This design was run with modified .lib files in place of the original ASAP7 PDK's. Gate delays, capacitances and power were changed (see the excerpt below), so these are not the results of the original ASAP7. The PDK's .lef, .gds and wire RC files are unchanged.

`src/rtl/encoder_pkg.sv`:
```
// encoder_pkg: FSM states, stage indices and default round count shared by the encoder round scheduler
package encoder_pkg;
   localparam int NUM_STAGES = 5;
   localparam int DEF_NUM_ROUNDS = 24;
   localparam logic [2:0] STG_COLPAR = 3'd0;
   localparam logic [2:0] STG_ROTATE = 3'd1;
   localparam logic [2:0] STG_PERMUTE = 3'd2;
   localparam logic [2:0] STG_REVAL = 3'd3;
   localparam logic [2:0] STG_ADDRC = 3'd4;
   typedef enum logic [2:0] {IDLE, LAUNCH, ARM, WAIT, FIN} sched_state_t;
endpackage

```
`src/rtl/encoder_wdt.sv`:
```
// encoder_wdt: clearable cycle counter whose terminal flag fires on the LIMIT-th enabled cycle
module encoder_wdt #(
   parameter int LIMIT = 4096
) (
   input  logic clk,
   input  logic reset,
   input  logic clr,
   input  logic en,
   output logic term
);
   localparam int W = $clog2(LIMIT + 1);
   logic [W-1:0] cnt_q, cnt_d;
   always_comb cnt_d = clr ? '0 : en ? cnt_q + 1'b1 : cnt_q;
   always_ff @(posedge clk) cnt_q <= reset ? '0 : cnt_d;
   assign term = en && cnt_q == W'(LIMIT - 1);
endmodule

```
`src/rtl/encoder_round_sched.sv`:
```
// encoder_round_sched: runs colpar/rotate/permute/reval/addrc for NUM_ROUNDS rounds via start/ready handshakes.
// Define ENCODER_SCHED_WDT_EN to add a per-stage watchdog that aborts to IDLE with a sticky error.
module encoder_round_sched
   import encoder_pkg::*;
#(
   parameter int NUM_ROUNDS = DEF_NUM_ROUNDS,
   parameter int RND_W = 5,
   parameter int WDT_CYCLES = 4096
) (
   input  logic                  clk,
   input  logic                  reset,
   input  logic                  start,
   output logic [NUM_STAGES-1:0] stage_start,
   input  logic [NUM_STAGES-1:0] stage_ready,
   output logic [RND_W-1:0]      round_idx,
   output logic [2:0]            stage_idx,
   output logic                  mem_sel,
   output logic                  Ready,
   output logic                  done,
   output logic                  error
);
   localparam logic [RND_W-1:0] LAST_RND = RND_W'(NUM_ROUNDS - 1);
   sched_state_t state_q, state_d;
   logic [RND_W-1:0] round_q, round_d;
   logic [2:0] stage_q, stage_d;
   logic mem_q, mem_d, err_q, err_d, act_rdy, wdt_trip, launch;

   assign act_rdy = stage_ready[stage_q];
   assign launch = state_q == LAUNCH;

`ifdef ENCODER_SCHED_WDT_EN
   encoder_wdt #(.LIMIT(WDT_CYCLES)) u_wdt (
      .clk  (clk),
      .reset(reset),
      .clr  (launch),
      .en   (state_q == ARM || state_q == WAIT),
      .term (wdt_trip)
   );
`else
   assign wdt_trip = 1'b0;
`endif

   always_comb begin
      state_d = state_q;
      round_d = round_q;
      stage_d = stage_q;
      mem_d = mem_q;
      err_d = err_q;
      case (state_q)
         IDLE: if (start) begin
            state_d = LAUNCH;
            round_d = '0;
            stage_d = STG_COLPAR;
            mem_d = 1'b0;
            err_d = 1'b0;
         end
         LAUNCH: state_d = ARM;
         ARM: state_d = act_rdy ? ARM : WAIT;
         WAIT: if (act_rdy) begin
            mem_d = ~mem_q;
            state_d = (stage_q == STG_ADDRC && round_q == LAST_RND) ? FIN : LAUNCH;
            if (stage_q != STG_ADDRC) stage_d = stage_q + 3'd1;
            else if (round_q != LAST_RND) begin
               stage_d = STG_COLPAR;
               round_d = round_q + 1'b1;
            end
         end
         default: state_d = IDLE;
      endcase
      // a watchdog trip freezes the failing position and beats a same-cycle completion
      if (wdt_trip) begin
         state_d = IDLE;
         err_d = 1'b1;
         round_d = round_q;
         stage_d = stage_q;
         mem_d = mem_q;
      end
   end

   always_ff @(posedge clk) begin
      if (reset) begin
         state_q <= IDLE;
         round_q <= '0;
         stage_q <= STG_COLPAR;
         mem_q <= 1'b0;
         err_q <= 1'b0;
      end else begin
         state_q <= state_d;
         round_q <= round_d;
         stage_q <= stage_d;
         mem_q <= mem_d;
         err_q <= err_d;
      end
   end

   assign stage_start = {NUM_STAGES{launch}} & {stage_q == STG_ADDRC, stage_q == STG_REVAL,
                        stage_q == STG_PERMUTE, stage_q == STG_ROTATE, stage_q == STG_COLPAR};
   assign round_idx = round_q;
   assign stage_idx = stage_q;
   assign mem_sel = mem_q;
   assign Ready = state_q == IDLE;
   assign done = state_q == FIN;
   assign error = err_q;
endmodule

```
`config.mk`:
```
export PLATFORM = asap7
export DESIGN_NAME = encoder_round_sched
export DESIGN_NICKNAME = d
export VERILOG_FILES = /design/src/rtl/encoder_pkg.sv /design/src/rtl/encoder_wdt.sv /design/src/rtl/encoder_round_sched.sv
export SDC_FILE = /design/constraint.sdc
export NUM_CORES = 1
export LEC_CHECK = 0
export ABC_AREA = 1
export BUFFER_PORTS_ARGS = -buffer_cell BUFx2_ASAP7_75t_R
export CORE_ASPECT_RATIO = 0.9
export CORE_MARGIN = 1
export CORE_UTILIZATION = 55
export CORNER = TC
export DETAILED_ROUTE_END_ITERATION = 12
export PLACE_DENSITY_LB_ADDON = 0.3
export SKIP_CTS_REPAIR_TIMING = 1
export SLEW_MARGIN = 25
export SYNTH_ARGS = -nofsm -noshare
export SYNTH_HDL_FRONTEND = slang
export SYNTH_SLANG_ARGS = --single-unit
export TC_NLDM_LIB_FILES = /design/modified/asap7sc7p5t_AO_RVT_TT_nldm_211120.lib /design/modified/asap7sc7p5t_INVBUF_RVT_TT_nldm_220122.lib /design/modified/asap7sc7p5t_OA_RVT_TT_nldm_211120.lib /design/modified/asap7sc7p5t_SIMPLE_RVT_TT_nldm_211120.lib /design/modified/asap7sc7p5t_SEQ_RVT_TT_nldm_220123.lib
```
`constraint.sdc`:
```
# times in ps, capacitances in fF
create_clock -name clk -period 320 [get_ports clk]
set_clock_uncertainty 5 [all_clocks]
set_input_delay 16 -clock clk [delete_from_list [all_inputs] [get_ports clk]]
set_output_delay 16 -clock clk [all_outputs]
set_load 2 [all_outputs]
```
`asap7_excerpts/config.mk`:
```
# Excerpt of asap7/config.mk
# A value set with ?= is a default, which the design's own settings replace.
export DONT_USE_CELLS          = *x1p*_ASAP7* *xp*_ASAP7*
export DONT_USE_CELLS          += SDF* ICG*
export PLACE_DENSITY ?= 0.60
export MIN_ROUTING_LAYER       ?= M2
export MIN_CLK_ROUTING_LAYER   ?= M4
export MAX_ROUTING_LAYER       ?= M7
```
`asap7_excerpts/tech.lef`:
```
# Excerpt of asap7/lef/asap7_tech_1x_201209.lef
LAYER M2
  TYPE ROUTING ;
  DIRECTION HORIZONTAL ;
  WIDTH 0.018 ;
  PITCH 0.045 0.036 ;
END M2
LAYER M3
  TYPE ROUTING ;
  DIRECTION VERTICAL ;
  PITCH 0.036 ;
  WIDTH 0.018 ;
END M3
LAYER M4
  TYPE ROUTING ;
  DIRECTION HORIZONTAL ;
  PITCH 0.048 ;
  WIDTH 0.024 ;
END M4
LAYER M5
  TYPE ROUTING ;
  DIRECTION VERTICAL ;
  PITCH 0.048 ;
  WIDTH 0.024 ;
END M5
LAYER M6
  TYPE ROUTING ;
  DIRECTION HORIZONTAL ;
  PITCH 0.064 ;
  WIDTH 0.032 ;
END M6
LAYER M7
  TYPE ROUTING ;
  DIRECTION VERTICAL ;
  PITCH 0.064 ;
  WIDTH 0.032 ;
  TYPE ROUTING ;
  DIRECTION VERTICAL ;
END M7
# Excerpt of asap7/lef/asap7sc7p5t_28_R_1x_220121a.lef
SITE asap7sc7p5t
  CLASS CORE ;
  SIZE 0.054 BY 0.270 ;
END asap7sc7p5t
```
`asap7_excerpts/setRC.tcl`:
```
# Excerpt of asap7/setRC.tcl
# kohm/um and fF/um, for estimates until the routed wires are extracted.
set_layer_rc -layer M2 -resistance 4.62311E-02 -capacitance 1.84542E-01
set_layer_rc -layer M3 -resistance 3.63251E-02 -capacitance 1.53955E-01
set_layer_rc -layer M4 -resistance 2.03083E-02 -capacitance 1.89434E-01
set_layer_rc -layer M5 -resistance 1.93005E-02 -capacitance 1.71593E-01
set_layer_rc -layer M6 -resistance 1.18619E-02 -capacitance 1.76146E-01
set_layer_rc -layer M7 -resistance 1.25311E-02 -capacitance 1.47030E-01
set_wire_rc -signal -resistance 3.23151E-02 -capacitance 1.73323E-01
set_wire_rc -clock -resistance 5.13971E-02 -capacitance 1.44549E-01
```
`asap7_excerpts/modified/cells.lib`:
```
/* modified .lib (not the original values) */
/* An excerpt, not the whole library; the values are the modified ones that the flow read. It holds,
   for a selection of cell families, the type with the most instances after synthesis (run 1). It
   also covers part of the worst setup path after layout (run 1). Delay tables are given for some
   arcs of that path, cut to the rows and columns near its slews and loads. The other tables are
   samples, cut to their first index points. Units and nominal conditions, the same in each file,
   are given once. Other cells, attributes and tables are omitted. */
/* /design/modified/asap7sc7p5t_AO_RVT_TT_nldm_211120.lib (modified) */
library (asap7sc7p5t_AO_RVT_TT_nldm_211120) {
  delay_model : table_lookup;
  capacitive_load_unit (1,ff);
  leakage_power_unit : "1pW";
  time_unit : "1ps";
  voltage_unit : "1V";
  input_threshold_pct_fall : 50;
  input_threshold_pct_rise : 50;
  nom_voltage : 0.7;
  output_threshold_pct_fall : 50;
  output_threshold_pct_rise : 50;
  slew_lower_threshold_pct_fall : 10;
  slew_lower_threshold_pct_rise : 10;
  slew_upper_threshold_pct_fall : 90;
  slew_upper_threshold_pct_rise : 90;
  lu_table_template (delay_template_7x7_x1) {
    variable_1 : input_net_transition;
    variable_2 : total_output_net_capacitance;
  }
  cell (AO21x1_ASAP7_75t_R) {
    area : 0.08748;
    leakage_power () {
      value : 90.9998;
    }
    pin (Y) {
      direction : output;
      function : "(A1 * A2) + (B)";
      timing () {
        related_pin : "A1";
        timing_sense : positive_unate;
        timing_type : combinational;
        cell_rise (delay_template_7x7_x1) {
          index_1 ("5, 10");
          index_2 ("0.72, 1.44");
          values ( \
            "24.233, 28.9894", \
            "25.8432, 30.5973" \
          );
        }
      }
    }
    pin (A1) {
      direction : input;
      capacitance : 0.489302;
    }
    pin (A2) {
      direction : input;
      capacitance : 0.501618;
    }
    pin (B) {
      direction : input;
      capacitance : 0.502249;
    }
  }
}
/* /design/modified/asap7sc7p5t_INVBUF_RVT_TT_nldm_220122.lib (modified) */
library (asap7sc7p5t_INVBUF_RVT_TT_nldm_211120) {
  lu_table_template (delay_template_7x7_x1) {
    variable_1 : input_net_transition;
    variable_2 : total_output_net_capacitance;
  }
  cell (BUFx12f_ASAP7_75t_R) {
    area : 0.26244;
    leakage_power () {
      value : 1055.92;
    }
    pin (Y) {
      direction : output;
      function : "A";
    }
    pin (A) {
      direction : input;
      capacitance : 2.31945;
    }
  }
  cell (BUFx2_ASAP7_75t_R) {
    area : 0.0729;
    pin (Y) {
      direction : output;
      function : "A";
      timing () {
        related_pin : "A";
        timing_sense : positive_unate;
        timing_type : combinational;
        cell_rise (delay_template_7x7_x1) {
          index_1 ("10, 20, 40");
          index_2 ("1.44, 2.88");
          values ( \
            "26.3241, 30.8904", \
            "30.8687, 35.4658", \
            "38.4044, 43.1456" \
          );
        }
      }
    }
    pin (A) {
      direction : input;
      capacitance : 0.528936;
    }
  }
  cell (INVx1_ASAP7_75t_R) {
    area : 0.04374;
    leakage_power () {
      value : 59.8558;
    }
    pin (Y) {
      direction : output;
      function : "!A";
      timing () {
        related_pin : "A";
        timing_sense : negative_unate;
        timing_type : combinational;
        cell_fall (delay_template_7x7_x1) {
          index_1 ("20, 40");
          index_2 ("1.44, 2.88");
          values ( \
            "17.2528, 23.7382", \
            "22.9912, 31.7123" \
          );
        }
      }
    }
    pin (A) {
      direction : input;
      capacitance : 0.483544;
    }
  }
  cell (INVx2_ASAP7_75t_R) {
    area : 0.05832;
    pin (Y) {
      direction : output;
      function : "!A";
      timing () {
        related_pin : "A";
        timing_sense : negative_unate;
        timing_type : combinational;
        cell_rise (delay_template_7x7_x1) {
          index_1 ("20, 40");
          index_2 ("1.44, 2.88, 5.76");
          values ( \
            "14.2812, 19.1168, 26.8068", \
            "19.1809, 25.9077, 35.8764" \
          );
        }
      }
    }
    pin (A) {
      direction : input;
      capacitance : 0.930392;
    }
  }
}
/* /design/modified/asap7sc7p5t_OA_RVT_TT_nldm_211120.lib (modified) */
library (asap7sc7p5t_OA_RVT_TT_nldm_211120) {
  lu_table_template (delay_template_7x7_x1) {
    variable_1 : input_net_transition;
    variable_2 : total_output_net_capacitance;
  }
  power_lut_template (power_template_7x7_x1) {
    variable_1 : input_transition_time;
    variable_2 : total_output_net_capacitance;
  }
  cell (OAI21x1_ASAP7_75t_R) {
    area : 0.11664;
    leakage_power () {
      value : 140.085;
    }
    pin (Y) {
      direction : output;
      function : "(!A1 * !A2) + (!B)";
      timing () {
        related_pin : "A1";
        timing_sense : negative_unate;
        timing_type : combinational;
        cell_rise (delay_template_7x7_x1) {
          index_1 ("5, 10, 20");
          index_2 ("0.72, 1.44");
          values ( \
            "8.57523, 10.9406", \
            "9.83434, 12.2234", \
            "12.446, 14.9591" \
          );
        }
      }
      internal_power () {
        related_pin : "B";
        when : "(!A1 * A2)";
        rise_power (power_template_7x7_x1) {
          index_1 ("5, 10, 20");
          index_2 ("0.72, 1.44");
          values ( \
            "0.183609, 0.185581", \
            "0.17826, 0.181832", \
            "0.175936, 0.17698" \
          );
        }
      }
    }
    pin (A1) {
      direction : input;
      capacitance : 0.8343;
    }
    pin (A2) {
      direction : input;
      capacitance : 0.714373;
    }
    pin (B) {
      direction : input;
      capacitance : 0.938018;
    }
  }
}
/* /design/modified/asap7sc7p5t_SIMPLE_RVT_TT_nldm_211120.lib (modified) */
library (asap7sc7p5t_SIMPLE_RVT_TT_nldm_211120) {
  lu_table_template (delay_template_7x7_x1) {
    variable_1 : input_net_transition;
    variable_2 : total_output_net_capacitance;
  }
  power_lut_template (power_template_7x7_x1) {
    variable_1 : input_transition_time;
    variable_2 : total_output_net_capacitance;
  }
  cell (AND3x1_ASAP7_75t_R) {
    area : 0.08748;
    leakage_power () {
      value : 82.6232;
    }
    pin (Y) {
      direction : output;
      function : "(A * B * C)";
      timing () {
        related_pin : "A";
        timing_sense : positive_unate;
        timing_type : combinational;
        cell_rise (delay_template_7x7_x1) {
          index_1 ("20, 40, 80");
          index_2 ("0.72, 1.44");
          values ( \
            "33.624, 38.4223", \
            "39.91, 44.8524", \
            "48.4098, 53.3621" \
          );
        }
      }
      timing () {
        related_pin : "B";
        timing_sense : positive_unate;
        timing_type : combinational;
        cell_rise (delay_template_7x7_x1) {
          index_1 ("10, 20, 40");
          index_2 ("1.44, 2.88, 5.76");
          values ( \
            "35.9126, 44.2364, 59.4929", \
            "38.8027, 47.1148, 62.3556", \
            "43.9902, 52.429, 67.7614" \
          );
        }
      }
    }
    pin (A) {
      direction : input;
      capacitance : 0.566165;
    }
    pin (B) {
      direction : input;
      capacitance : 0.530894;
    }
    pin (C) {
      direction : input;
      capacitance : 0.530198;
    }
  }
  cell (NAND2x1_ASAP7_75t_R) {
    area : 0.08748;
    leakage_power () {
      value : 77.5502;
    }
    pin (Y) {
      direction : output;
      function : "(!A) + (!B)";
      timing () {
        related_pin : "A";
        timing_sense : negative_unate;
        timing_type : combinational;
        cell_rise (delay_template_7x7_x1) {
          index_1 ("5, 10, 20");
          index_2 ("0.72, 1.44");
          values ( \
            "8.19791, 10.5396", \
            "9.55307, 11.9717", \
            "12.4431, 14.8161" \
          );
        }
      }
      internal_power () {
        related_pin : "B";
        rise_power (power_template_7x7_x1) {
          index_1 ("5, 10, 20");
          index_2 ("0.72, 1.44");
          values ( \
            "0.182261, 0.189512", \
            "0.175091, 0.180771", \
            "0.167998, 0.17232" \
          );
        }
      }
    }
    pin (A) {
      direction : input;
      capacitance : 0.881263;
    }
    pin (B) {
      direction : input;
      capacitance : 0.881395;
    }
  }
  cell (NOR2x1_ASAP7_75t_R) {
    area : 0.08748;
    leakage_power () {
      value : 84.5247;
    }
    pin (Y) {
      direction : output;
      function : "(!A * !B)";
      timing () {
        related_pin : "B";
        timing_sense : negative_unate;
        timing_type : combinational;
        cell_rise (delay_template_7x7_x1) {
          index_1 ("20, 40, 80");
          index_2 ("0.72, 1.44, 2.88, 5.76");
          values ( \
            "12.769, 16.4582, 22.4879, 34.2126", \
            "16.3026, 21.2305, 28.975, 41.0252", \
            "20.6963, 27.4123, 37.7528, 53.9436" \
          );
        }
      }
    }
    pin (A) {
      direction : input;
      capacitance : 0.680925;
    }
    pin (B) {
      direction : input;
      capacitance : 0.691682;
    }
  }
  cell (OR3x1_ASAP7_75t_R) {
    area : 0.08748;
    leakage_power () {
      value : 136.325;
    }
    pin (Y) {
      direction : output;
      function : "(A) + (B) + (C)";
      timing () {
        related_pin : "A";
        timing_sense : positive_unate;
        timing_type : combinational;
        cell_rise (delay_template_7x7_x1) {
          index_1 ("5, 10");
          index_2 ("0.72, 1.44, 2.88");
          values ( \
            "12.7725, 15.7104, 21.2935", \
            "14.3812, 17.3135, 22.9054" \
          );
        }
      }
    }
    pin (A) {
      direction : input;
      capacitance : 0.561934;
    }
    pin (B) {
      direction : input;
      capacitance : 0.525409;
    }
    pin (C) {
      direction : input;
      capacitance : 0.525681;
    }
  }
  cell (TIELOx1_ASAP7_75t_R) {
    area : 0.04374;
    leakage_power () {
      value : 1.77148;
    }
    pin (L) {
      direction : output;
      function : "0";
    }
  }
}
/* /design/modified/asap7sc7p5t_SEQ_RVT_TT_nldm_220123.lib (modified) */
library (asap7sc7p5t_SEQ_RVT_TT_nldm_220123) {
  lu_table_template (delay_template_7x7) {
    variable_1 : input_net_transition;
    variable_2 : total_output_net_capacitance;
  }
  power_lut_template (passive_power_template_7x1) {
    variable_1 : input_transition_time;
  }
  cell (DFFHQNx1_ASAP7_75t_R) {
    area : 0.2916;
    leakage_power () {
      value : 287.171;
    }
    pin (QN) {
      direction : output;
      function : "IQN";
      timing () {
        related_pin : "CLK";
        timing_sense : non_unate;
        timing_type : rising_edge;
        cell_fall (delay_template_7x7) {
          index_1 ("10, 20, 40");
          index_2 ("0.72, 1.44, 2.88");
          values ( \
            "37.7082, 41.8932, 48.5465", \
            "40.3254, 44.5115, 51.1634", \
            "44.8354, 49.0151, 55.6657" \
          );
        }
      }
    }
    pin (CLK) {
      direction : input;
      capacitance : 0.43201;
      internal_power () {
        when : "(!D * !QN)";
        fall_power (passive_power_template_7x1) {
          index_1 ("5, 10, 20");
          values ( \
            "0.545145, 0.541885, 0.536281" \
          );
        }
      }
    }
    pin (D) {
      direction : input;
      capacitance : 0.508528;
    }
    ff (IQN,IQNN) {
      clocked_on : "CLK";
      next_state : "!D";
    }
  }
}
```
# results with the modified .lib
-- Yosys cells after proc, flatten, opt, wreduce, memory -nomap -nowiden
Cells that the tools add are included.
- register bits after elaboration: 12
- input port bits: 8
- output and inout bits: 17
- word-level logic and storage cells: 53
- add/sub/neg operators: 2
- order comparisons: 1
- eq/ne operators: 16
- multiplexer cells: 20
- bitwise operators: 2
- reduce and logical (&&, ||, !) cells: 8
- operators by type and width (cell ; number):
    two-way mux 3 bit ; 7
    two-way mux 5 bit ; 4
    == test 3 x 2 -> 1 bit, second input constant ; 4
    case mux 3 bit (4 select lines) ; 1
    case mux 5 bit (2 select lines) ; 1
    != test 2 bit, second input constant ; 4
    == test 3 x 1 -> 1 bit, second input constant ; 2
    == test 3 bit, second input constant ; 2
    zero test 3 bit ; 2
    != test 3 bit, second input constant ; 2
    case mux 3 bit (2 select lines) ; 1
    adder 5 x 1 -> 5 bit, second input constant ; 1
    bitwise AND 5 bit ; 1
    == test 5 bit, second input constant ; 1
    != test 5 bit, second input constant ; 1
    AND reduction 5 bit ; 1
    < comparator 3 x 4 -> 1 bit, second input constant ; 1
    two-way mux 1 bit ; 4
    AND reduction 4 bit ; 1
    adder 3 x 1 -> 3 bit, second input constant ; 1
    binary-select mux 1 bit (select 3 bit) ; 1
    AND reduction 3 bit ; 1
    case mux 1 bit (2 select lines) ; 1
    AND reduction 2 bit ; 1
    3 further kinds ; 3

-- Longest topological paths before layout
Gate-level depths: netlist (run 1).
- depth after elaboration: 5
- mapped depth: 12
- gate-level depth less buffers: 12

-- Least setup slack after synthesis (run 1)
OpenSTA, ideal clock, no wires.
- path type: register -> register
- start point: register stage_q[0], in the netlist stage_idx[0]
- end point: register mem_q, in the netlist mem_sel
- library setup time: 12.2 ps
- arrival: 215.6 ps
- data required time: 302.8 ps
- setup slack: 87.3 ps
- stages on the path, launching flop included: 11
- path buffers: 2
- period minus slack after synthesis: 232.7 ps
- path through: DFFHQNx1 -> BUFx12f -> NAND2x2 -> NOR2x1 -> NAND2x1 -> NAND2x2 -> OAI21x1 -> OAI21x1 -> INVx2 -> OA21x2 -> BUFx6f
- longest elaborated chain between the ends: 4
- ends and longest elaborated chain (item ; RTL line ; text):
    from (decl) ; encoder_round_sched.sv:25 ; logic [2:0] stage_q, stage_d;
    from (signal assigned) ; encoder_round_sched.sv:90 ; stage_q <= stage_d;
    binary-select mux 1 bit (select 3 bit) ; encoder_round_sched.sv:28 ; assign act_rdy = stage_ready[stage_q];
    two-way mux 1 bit (implied by the code) ; encoder_round_sched.sv:28 ;
    != test 2 bit (no line) ; n/a ;
    AND reduction 3 bit (no line) ; n/a ;
    to (signal assigned) ; encoder_round_sched.sv:91 ; mem_q <= mem_d;
    to (decl) ; encoder_round_sched.sv:26 ; logic mem_q, mem_d, err_q, err_d, act_rdy, wdt_trip, launch;
Every way passes these cells. The select of a mux whose other input is x is not followed.
A chain may end at the register's enable or synchronous reset.

-- Worst setup path after layout (run 1)
- start point: register state_q[0]
- end point: output port stage_start[2]
- longest elaborated chain between the ends: 2
- ends and longest elaborated chain (item ; RTL line ; text):
    from (decl) ; encoder_round_sched.sv:23 ; sched_state_t state_q, state_d;
    from (signal assigned) ; encoder_round_sched.sv:88 ; state_q <= state_d;
    == test 3 x 1 -> 1 bit ; encoder_round_sched.sv:29 ; assign launch = state_q == LAUNCH;
    bitwise AND 5 bit ; encoder_round_sched.sv:96 ; assign stage_start = {NUM_STAGES{launch}} & {stage_q == STG_ADDRC, stage_q == STG_REVAL,
    to (decl) ; encoder_round_sched.sv:13 ; output logic [NUM_STAGES-1:0] stage_start,
Every way passes these cells.

-- Cells and area after synthesis (run 1), for the excerpt's cell types
- instances and area (cell type ; number ; total area (µm²)):
    INVx1 ; 23 ; 1.006
    NAND2x1 ; 21 ; 1.837
    OAI21x1 ; 20 ; 2.333
    NOR2x1 ; 18 ; 1.575
    DFFHQNx1 ; 12 ; 3.499
    AND3x1 ; 10 ; 0.875
    INVx2 ; 9 ; 0.525
    BUFx12f ; 2 ; 0.525
    OR3x1 ; 2 ; 0.175
    AO21x1 ; 1 ; 0.087
    BUFx2 ; 1 ; 0.073
    TIELOx1 ; 1 ; 0.044
    other types (11) ; 21 ; 2.989
    total ; 141 ; 15.542

-- Slew, load and delay along the final worst setup path (run 1)
Extracted parasitics: loads include the wires, and delays are computed at the effective capacitance, not at the whole load.
- path type: register -> output
- clock arrival at the launching flip-flop: 58.7 ps
- arcs (cell type ; pins ; edges ; input wire delay (ps) ; input slew (ps) ; fanout ; load capacitance (fF) ; cell delay (ps)):
    DFFHQNx1 ; CLK to QN ; rise to fall ; 0.0 ; 32.7 ; 3 ; 2.53 ; 52.3
    INVx2 ; A to Y ; fall to rise ; 0.2 ; 26.5 ; 2 ; 2.54 ; 19.9
    AND3x1 ; B to Y ; rise to rise ; 0.2 ; 23.1 ; 3 ; 1.83 ; 41.8
    INVx1 ; A to Y ; rise to fall ; 0.2 ; 29.4 ; 2 ; 1.56 ; 20.5
    NOR2x1 ; B to Y ; fall to rise ; 0.1 ; 22.7 ; 3 ; 1.86 ; 18.9
    AND3x1 ; A to Y ; rise to rise ; 0.1 ; 24.7 ; 1 ; 0.66 ; 34.7
    BUFx2 ; A to Y ; rise to rise ; 0.1 ; 17.9 ; 1 ; 2.29 ; 32.5
- arrival: 280.4 ps
- data required time: 299.0 ps
- setup slack: 18.6 ps

# results with the modified .lib
==> results of run 1 <==
cell type report:
| type | instances | area [um2] | share of cell area, % |
|---|---|---|---|
| multi-input combinational | 88 | 9.32 | 51.5 |
| sequential | 12 | 3.50 | 19.4 |
| inverter | 36 | 1.95 | 10.8 |
| timing repair buffer | 25 | 1.82 | 10.1 |
| tap | 36 | 1.05 | 5.81 |
| clock buffer | 4 | 0.394 | 2.18 |
| tie | 1 | 0.0437 | 0.242 |
registers in the layout (all words and copies together), names as in the netlist:
signal     cells
stage_idx      3
state_q        3
mem_sel        1
round_idx      5
final timing paths:
check,slack [ps],cells past startpoint,startpoint,to
setup / recovery,19,6,state_q[0],stage_start[2]
hold / removal,3,6,stage_ready[4],state_q[0]
setup reg to reg,73,9,stage_idx[0],round_idx[4]
hold reg to reg,51,3,stage_idx[2],stage_idx[2]
cells by family after synthesis:
family                 synth area share [%]
AO/OA/AOI/OAI                          16.9
buffers and inverters                  17.3
flip-flops                             22.5
other                                 0.281
AND/OR/NAND/NOR                        43.1
power by group:
| part | switching (mW) | internal (mW) |
|---|---|---|
| Sequential | 0.0324 | 0.0751 |
| Combinational | 0.141 | 0.0684 |
| Clock | 0.0147 | 0.0122 |
| Total | 0.188 | 0.156 |
layer usage:
layer  part of all wire [%]  global-route usage (%)  routed length (um)  up-vias
M1                        -                       -                   -      472
M4                      8.3                    2.37                  20       21
M2                       39                    12.6                  94      536
M3                       46                    12.0                 112       48
M7                        0                       0                   0        -
M6                        0                       0                   0        0
M5                      5.4                    2.46                  13        0
cell usage after synthesis:
cell type   n
INVx1      23
NAND2x1    21
OAI21x1    20
NOR2x1     18
DFFHQNx1   12
AND3x1     10
INVx2       9
NAND3x1     5
NAND2x2     3
BUFx12f     2
INVx3       2
NOR2x2      2
NOR3x1      2
OA21x2      2
OR3x1       2
AND2x2      1
AO21x1      1
BUFx2       1
BUFx6f      1
INVx6       1
INVx8       1
NAND3x2     1
TIELOx1     1
worst max-delay path, cell delays in order, from the launching register on:
cell and delay, ps:
DFFHQNx1 52, INVx2 20, AND3x1 42, INVx1 21
NOR2x1 19, AND3x1 35, BUFx2 32
through the flow:
stage / utilization (%) / setup WS [ps]
finish: 66.9 / 18.6
global route: 66.9 / 5.50
detailed placement: 64.8 / 73.3
global placement: 64.8 / 76.3
CTS: 66.3 / 6.86
floorplan: - / 87.3
==> impl_results.md, run 1 <==
- Status: finished clean
- Most frequent cells in the layout: BUFx2 (28), INVx1 (22), NAND2x1 (21), OAI21x1 (20), NOR2x1 (18)
- Drt drc: 0
- Final wirelength: 241 um
- Port Buf Inserts: 23
- Yosys top cell area share: 22.5%
- PwrDens: 19000 nW/um2
- GRT Resource Usage Total: 6.01%
- Fillers: 160
- Largest net degree at the start of global routing: 11
- Pins Over Slew Limit: 0
- Clock Latency Late Sink: 59 ps
- Initial Util: 57.5%
- Lkg Pwr: 16.1 nW
- Routed WL per cell: 1.19 um
- Syn-to-layout area delta: 16.3%
- Worst-margin pin slew: 96.5 ps
- Sequential share of the synthesized area: 22.5%
- Starting DRT DRC Count: 14
- Vias in the first global route: 1074
- Yosys reg bits: 12
- CP Data Required Time: 299 ps
- Worst Path Arrival: 280 ps
- Core Region: 27.0 um2
- Slew HR: 69.9%
- Root buffer cell: BUFx2
- Row cnt: 18
- Final period utilization: 94.2%
- Chip height: 7.04 um
- Mapped Cells: 141
- CTS Buf Count: 3
- Fin area: 18.1 um2
- Critical path capture point type: output port
- Share of layout cells above drive strength 1: 31.3%
- Fmax: 3.32 GHz
- Fin cells: 202
- TritonCTS sink count: 12
- Max Cap Violations: 0
- Commonest non-fill, non-tap cell in the layout: BUFx2
- Antenna-violating nets left: 0
- Top cells by area, synth: DFFHQNx1 (23%), OAI21x1 (15%), NAND2x1 (12%)
- Dpl cell area: 17.5 um2
- Power, Total: 0.344 mW
- DR vias: 1077
- Post-DR vias/cell: 5.33
- Clk buf depth: 2
- Avg Cell Area, Syn: 0.110 um2
- Worst VDD drop: 8490 uV
- H-Tree Depth: 1
- WHS: 2.79 ps
- Ys Warns: 1
- TritonCTS clock tree: done
- GR Overflow Total: 0
- First-pass GRT wire length: 423 um
- Post-synth cell types: 23
- Clock transition at path regs: 33 ps
- IO Count: 25
- Crit-path max FO: 3
- Tmin final: 301 ps
- Setup TNS: 0 ps
- DP HPWL: 211 um
- DIE AREA: 53.5 um2
- Setup CP Type: reg2out
- Startpoint Class: register
- Synthesized netlist net count: 149
- Post-Syn Area: 15.5 um2
- Final Hold Vio Count: 0
- Unrepaired setup endpoints after global routing: false
- GP Congestion: 0.479
- DP Cell Count: 196
- Number of diodes: 0
- Setup violations, final: 0
- Nets: 175
- Die width: 7.60 um
- Post-synth top area cell: DFFHQNx1
- Initial DRT Pass Iterations: 2
- Hold WC Path Type: in2reg
No activity file was read; power rests on OpenSTA's default activity.
==> run 2: changes to the inputs <==
--- a/config.mk
+++ b/config.mk
@@ -7,7 +7,7 @@
 export LEC_CHECK = 0
 export ABC_AREA = 1
 export BUFFER_PORTS_ARGS = -buffer_cell BUFx2_ASAP7_75t_R
-export CORE_ASPECT_RATIO = 0.9
+export CORE_ASPECT_RATIO = 1.25
 export CORE_MARGIN = 1
 export CORE_UTILIZATION = 55
 export CORNER = TC
# results with the modified .lib
==> run 2 against run 1 <==
Clock power shrank 29%. Count of clock-buffer cells in the layout down 1. Via count barely moved. Critical endpoint is now stage_start[0]. Design area shrank 0.40%. Critical path depth stayed put. Worst hold slack better by 0.52 ps.
==> impl_results.md, run 2 (synthesized netlist as in run 1, its figures left out) <==
- Status: finished clean
- DR vias: 1078
- GR Overflow Total: 0
- Clock Latency Late Sink: 57 ps
- Hold path depth: 3
- Top layer used by detailed routing: M5
- Final period utilization: 93.5%
- CTS Buf Count: 3
- Setup CP Type: reg2out
- Slew HR: 69.8%
- Routed WL per cell: 1.21 um
- Fmax: 3.34 GHz
- Pre-CTS setup slack: 72.4 ps
- Critical path's largest stage delay: 51 ps
- DIE AREA: 53.6 um2
- Die width: 6.75 um
- Pins Over Slew Limit: 0
- DP HPWL: 205 um
- Worst path slowest cell: DFFHQNx1
- Starting DRT DRC Count: 27
- Commonest non-fill, non-tap cell in the layout: BUFx2
- IO Count: 25
- M4 wire len: 25 um
- GP Congestion: 0.499
- Tmin final: 299 ps
- Final Hold Vio Count: 0
- Number of diodes: 0
- Root buffer cell: BUFx2
- Startpoint Class: register
- Largest net degree at the start of global routing: 11
- Cells along the critical path: INVx2 > AND3x1 > INVx1 > NOR2x1 > AND3x1 > BUFx2
- Clock transition at path regs: 29 ps
- R2R Path End: round_idx[4]
- Worst Path Arrival: 278 ps
- TritonCTS clock tree: done
- Final wirelength: 249 um
- Chip height: 7.94 um
- Lkg Pwr: 15.7 nW
- Clk buf depth: 2
- Post-DR vias/cell: 5.23
- CP Data Required Time: 299 ps
- Setup TNS: 0 ps
- Most frequent cells in the layout: BUFx2 (27), INVx1 (22), NAND2x1 (21), OAI21x1 (20), NOR2x1 (18)
- Hold WC Path Type: in2reg
- TritonCTS sink count: 12
- R2r startpoint: stage_idx[0]
- Crit-path max FO: 3
- Worst-margin pin slew: 96.5 ps
- Worst VDD drop: 8190 uV
- DP Cell Count: 202
- Initial Util: 58.3%
- First-pass GRT wire length: 425 um
- Share of layout cells above drive strength 1: 30.5%
- Flop-to-flop setup slack: 73 ps
- Fin cells: 206
- Worst Slack Setup Final: 20.8 ps
- Antenna-violating nets left: 0
- Unrepaired setup endpoints after global routing: false
- M3 WL: 133 um
- Row cnt: 21
- Core Region: 26.6 um2
- Initial DRT Pass Iterations: 2
- Critical path capture point type: output port
- GRT Resource Usage Total: 6.20%
- Drt drc: 0
- Hold_sp: reset
- Max Cap Violations: 0
- Hold path endpoint: stage_idx[2]
- Setup violations, final: 0
- PwrDens: 18600 nW/um2
- Vias in the first global route: 1057
- Syn-to-layout area delta: 15.9%
- Nets: 174
- Most used cell, CP: AND3x1
- Reg2Reg Depth: 9
- Wl on M2: 84 um
- H-Tree Depth: 1
- Number of flip-flops in the largest register: 5
- Port Buf Inserts: 23
[run 2: changes by cell type in the layout (fill, tap and decap cells not counted)]
cell	before	now
BUFx2	28	27
BUFx8	1	0
[run 2: critical path: cells and delay by family (launching register included)]
kind / cells / cell delay [ps]
flip-flops: 1 / 51
AND/OR/NAND/NOR: 3 / 98
buffers and inverters: 3 / 72
[run 2: cell type report]
class                      instances  area (um2)
sequential                        12        3.50
fill                             156        8.63
tap                               42        1.22
inverter                          36        1.95
clock buffer                       3       0.219
tie                                1      0.0437
timing repair buffer              24        1.75
multi-input combinational         88        9.32
[run 2: through the flow]
step                      hold WS [ps]  power, mW  util, %  area (um2)
after floorplan                   10.0      0.299        -        15.5
after global placement            42.7      0.315     66.4        17.7
after detailed placement          43.3      0.319     66.4        17.7
after CTS                        -20.0      0.338     67.3        17.9
after global routing              1.25      0.355     67.6        18.0
final                             3.31      0.335     67.6        18.0
[run 2: per-layer routing]
metal	track usage [%]	vias up
M7	0	-
M6	0	0
M5	1.97	0
M4	2.38	11
M3	13.4	39
M2	12.2	559
M1	-	469
[run 2: worst max path at each step]
stage            startpoint        endpoint  slack, ps  depth (start not counted)
2_1_floorplan  stage_idx[0]         mem_sel         87                         10
3_3_place_gp   stage_idx[0]    round_idx[4]         75                          9
6_report         state_q[0]  stage_start[0]         21                          6
4_1_cts          state_q[0]  stage_start[1]         11                          6
3_5_place_dp   stage_idx[0]    round_idx[4]         72                          9
5_1_grt          state_q[0]  stage_start[1]          6                          6
[run 2: power by group]
| group | total (mW) | switching, mW | internal, mW |
|---|---|---|---|
| registers | 0.107 | 0.0319 | 0.0751 |
| clock network | 0.0189 | 0.0131 | 0.00585 |
| logic | 0.209 | 0.141 | 0.0683 |
| total | 0.335 | 0.186 | 0.149 |
==> run 3: changes to the inputs <==
--- a/config.mk
+++ b/config.mk
@@ -13,6 +13,7 @@
 export CORNER = TC
 export DETAILED_ROUTE_END_ITERATION = 12
 export PLACE_DENSITY_LB_ADDON = 0.3
+export REMOVE_ABC_BUFFERS = 1
 export SKIP_CTS_REPAIR_TIMING = 1
 export SLEW_MARGIN = 25
 export SYNTH_ARGS = -nofsm -noshare
# results with the modified .lib
==> run 3 against run 2 <==
Worst hold slack better by 1.1 ps. Sequential share of layout area fell by 0.34 points. Via count is 1.2% lower. Wire length is 4.0% lower. Global-route usage about the same. Count of clock-buffer cells in the layout up 1. Clock power grew 39%. Design area grew 1.8%. Non-clock buffer count up 2. Critical endpoint is now stage_start[2].
==> impl_results.md, run 3 (synthesized netlist as in run 1, its figures left out) <==
- WHS: 4.38 ps
- Core Region: 26.6 um2
- Hold_sp: stage_ready[4]
- Critical path capture point type: output port
- Critical path's largest stage delay: 51 ps
- Net Sw Power: 0.188 mW
- Drt drc: 0
- Worst Path Arrival: 275 ps
- Gate power share: 61.2%
- Cells along the critical path: INVx2 > AND3x1 > INVx1 > NOR2x1 > AND3x1 > BUFx2
- Root buffer cell: BUFx2
- Setup CP Type: reg2out
- Chip height: 7.94 um
- Max Cap Violations: 0
- Antenna-violating nets left: 0
- Port Buf Inserts: 23
- Multi-input logic area: 9.32 um2
- Number of flip-flops in the largest register: 5
- Routed WL per cell: 1.14 um
- Clock Latency Late Sink: 58 ps
- Starting DRT DRC Count: 7
- Row cnt: 21
- Crit path max-delay family: simple AND/OR/NAND/NOR gates
- M3 WL: 121 um
- Clk buf depth: 2
- Worst-margin pin slew: 96.8 ps
- IO Count: 25
- Cell-internal power: 0.156 mW
- PwrDens: 18700 nW/um2
- Reg2Reg Depth: 9
- Clock transition at path regs: 30 ps
- CTS Buf Count: 3
- R2R Path End: round_idx[4]
- Pins Over Slew Limit: 0
- TritonCTS sink count: 12
- TritonCTS clock tree: done
- Hold WC Path Type: in2reg
- M4 wire len: 27 um
- Unrepaired setup endpoints after global routing: false
- Slew HR: 69.8%
- Startpoint Class: register
- Initial Util: 58.3%
- Most frequent cells in the layout: BUFx2 (29), INVx1 (22), NAND2x1 (21), OAI21x1 (20), NOR2x1 (18)
- Largest net degree at the start of global routing: 11
- CP Data Required Time: 299 ps
- Pre-CTS setup slack: 72.2 ps
- DP HPWL: 202 um
- Worst path slowest cell: DFFHQNx1
- Commonest non-fill, non-tap cell in the layout: BUFx2
- Fmax: 3.38 GHz
- Sw Ratio: 54.6%
- Wl on M2: 80 um
- Tmin final: 296 ps
- DR vias: 1065
- Clk pwr share: 7.6%
- First-pass GRT wire length: 419 um
- Final period utilization: 92.4%
- Hold path depth: 6
- Lkg Pwr: 16.2 nW
- Share of layout cells above drive strength 1: 31.7%
- Hold path endpoint: state_q[0]
- Status: finished clean
- Final Hold Vio Count: 0
- Worst Slack Setup Final: 24.3 ps
- Setup violations, final: 0
- GR Overflow Total: 0
- Syn-to-layout area delta: 17.9%
- Die width: 6.75 um
- Most used cell, CP: AND3x1
- H-Tree Depth: 1
- GRT Resource Usage Total: 6.20%
- Crit-path max FO: 3
- GP Congestion: 0.493
- CP Buf/Inv Count: 3
- Initial DRT Pass Iterations: 4
- Seq pwr share: 31.2%
- Worst VDD drop: 8170 uV
- Number of diodes: 0
- Vias in the first global route: 1074
- Post-DR vias/cell: 5.10
- DIE AREA: 53.6 um2
- Flop-to-flop setup slack: 75 ps
- Final wirelength: 239 um
- Fillers: 162
- Setup TNS: 0 ps
- R2r startpoint: stage_idx[0]
- FF/Latch Area: 3.50 um2
- Nets: 176
run 3: metrics by stage:
| step | utilization [%] | cells | cell area [um2] | power [mW] |
|---|---|---|---|---|
| floorplan | - | 137 | 14.8 | 0.284 |
| finish | 68.8 | 209 | 18.3 | 0.343 |
| detailed placement | 66.4 | 202 | 17.7 | 0.320 |
| global placement | 66.4 | 202 | 17.7 | 0.315 |
| CTS | 67.9 | 206 | 18.1 | 0.346 |
| global route | 68.8 | 209 | 18.3 | 0.363 |
run 3: layout make-up:
cell class / count / area share [%]
Clock buffer: 4 / 2.15
Multi-Input combinational cell: 88 / 50.8
Sequential cell: 12 / 19.1
Tie cell: 1 / 0.239
Tap cell: 42 / 6.68
Inverter: 36 / 10.7
Timing Repair Buffer: 26 / 10.3
run 3: worst min-delay path, cell delays in order:
cell and delay (ps):
BUFx2 20, NAND2x1 11, NAND2x2 13, OAI21x1 7, NAND2x1 7, INVx2 7
run 3: how the worst max path moves through the flow:
stage                 start  cells past startpoint             end
4_1_cts          state_q[0]                      6  stage_start[2]
5_1_grt          state_q[0]                      6  stage_start[2]
3_5_place_dp   stage_idx[0]                      9    round_idx[4]
2_1_floorplan  stage_idx[0]                      9    round_idx[4]
6_report         state_q[0]                      6  stage_start[2]
3_3_place_gp   stage_idx[0]                      9    round_idx[4]
run 3: metal layers:
layer | track usage, % | part of all wire (%) | vias up
M4 | 2.96 | 11 | 11
M7 | 0 | 0 | -
M5 | 2.88 | 4.2 | 0
M6 | 0 | 0 | 0
M3 | 13.1 | 51 | 42
M1 | - | - | 474
M2 | 11.3 | 33 | 538
run 3: power groups by stage:
stage	clock [mW]	combinational (mW)	sequential [mW]
6_report	0.0262	0.210	0.107
5_1_grt	0.0286	0.225	0.109
4_1_cts	0.0270	0.212	0.107
3_5_place_dp	0	0.211	0.109
3_3_place_gp	0	0.207	0.108
2_1_floorplan	0	0.178	0.106
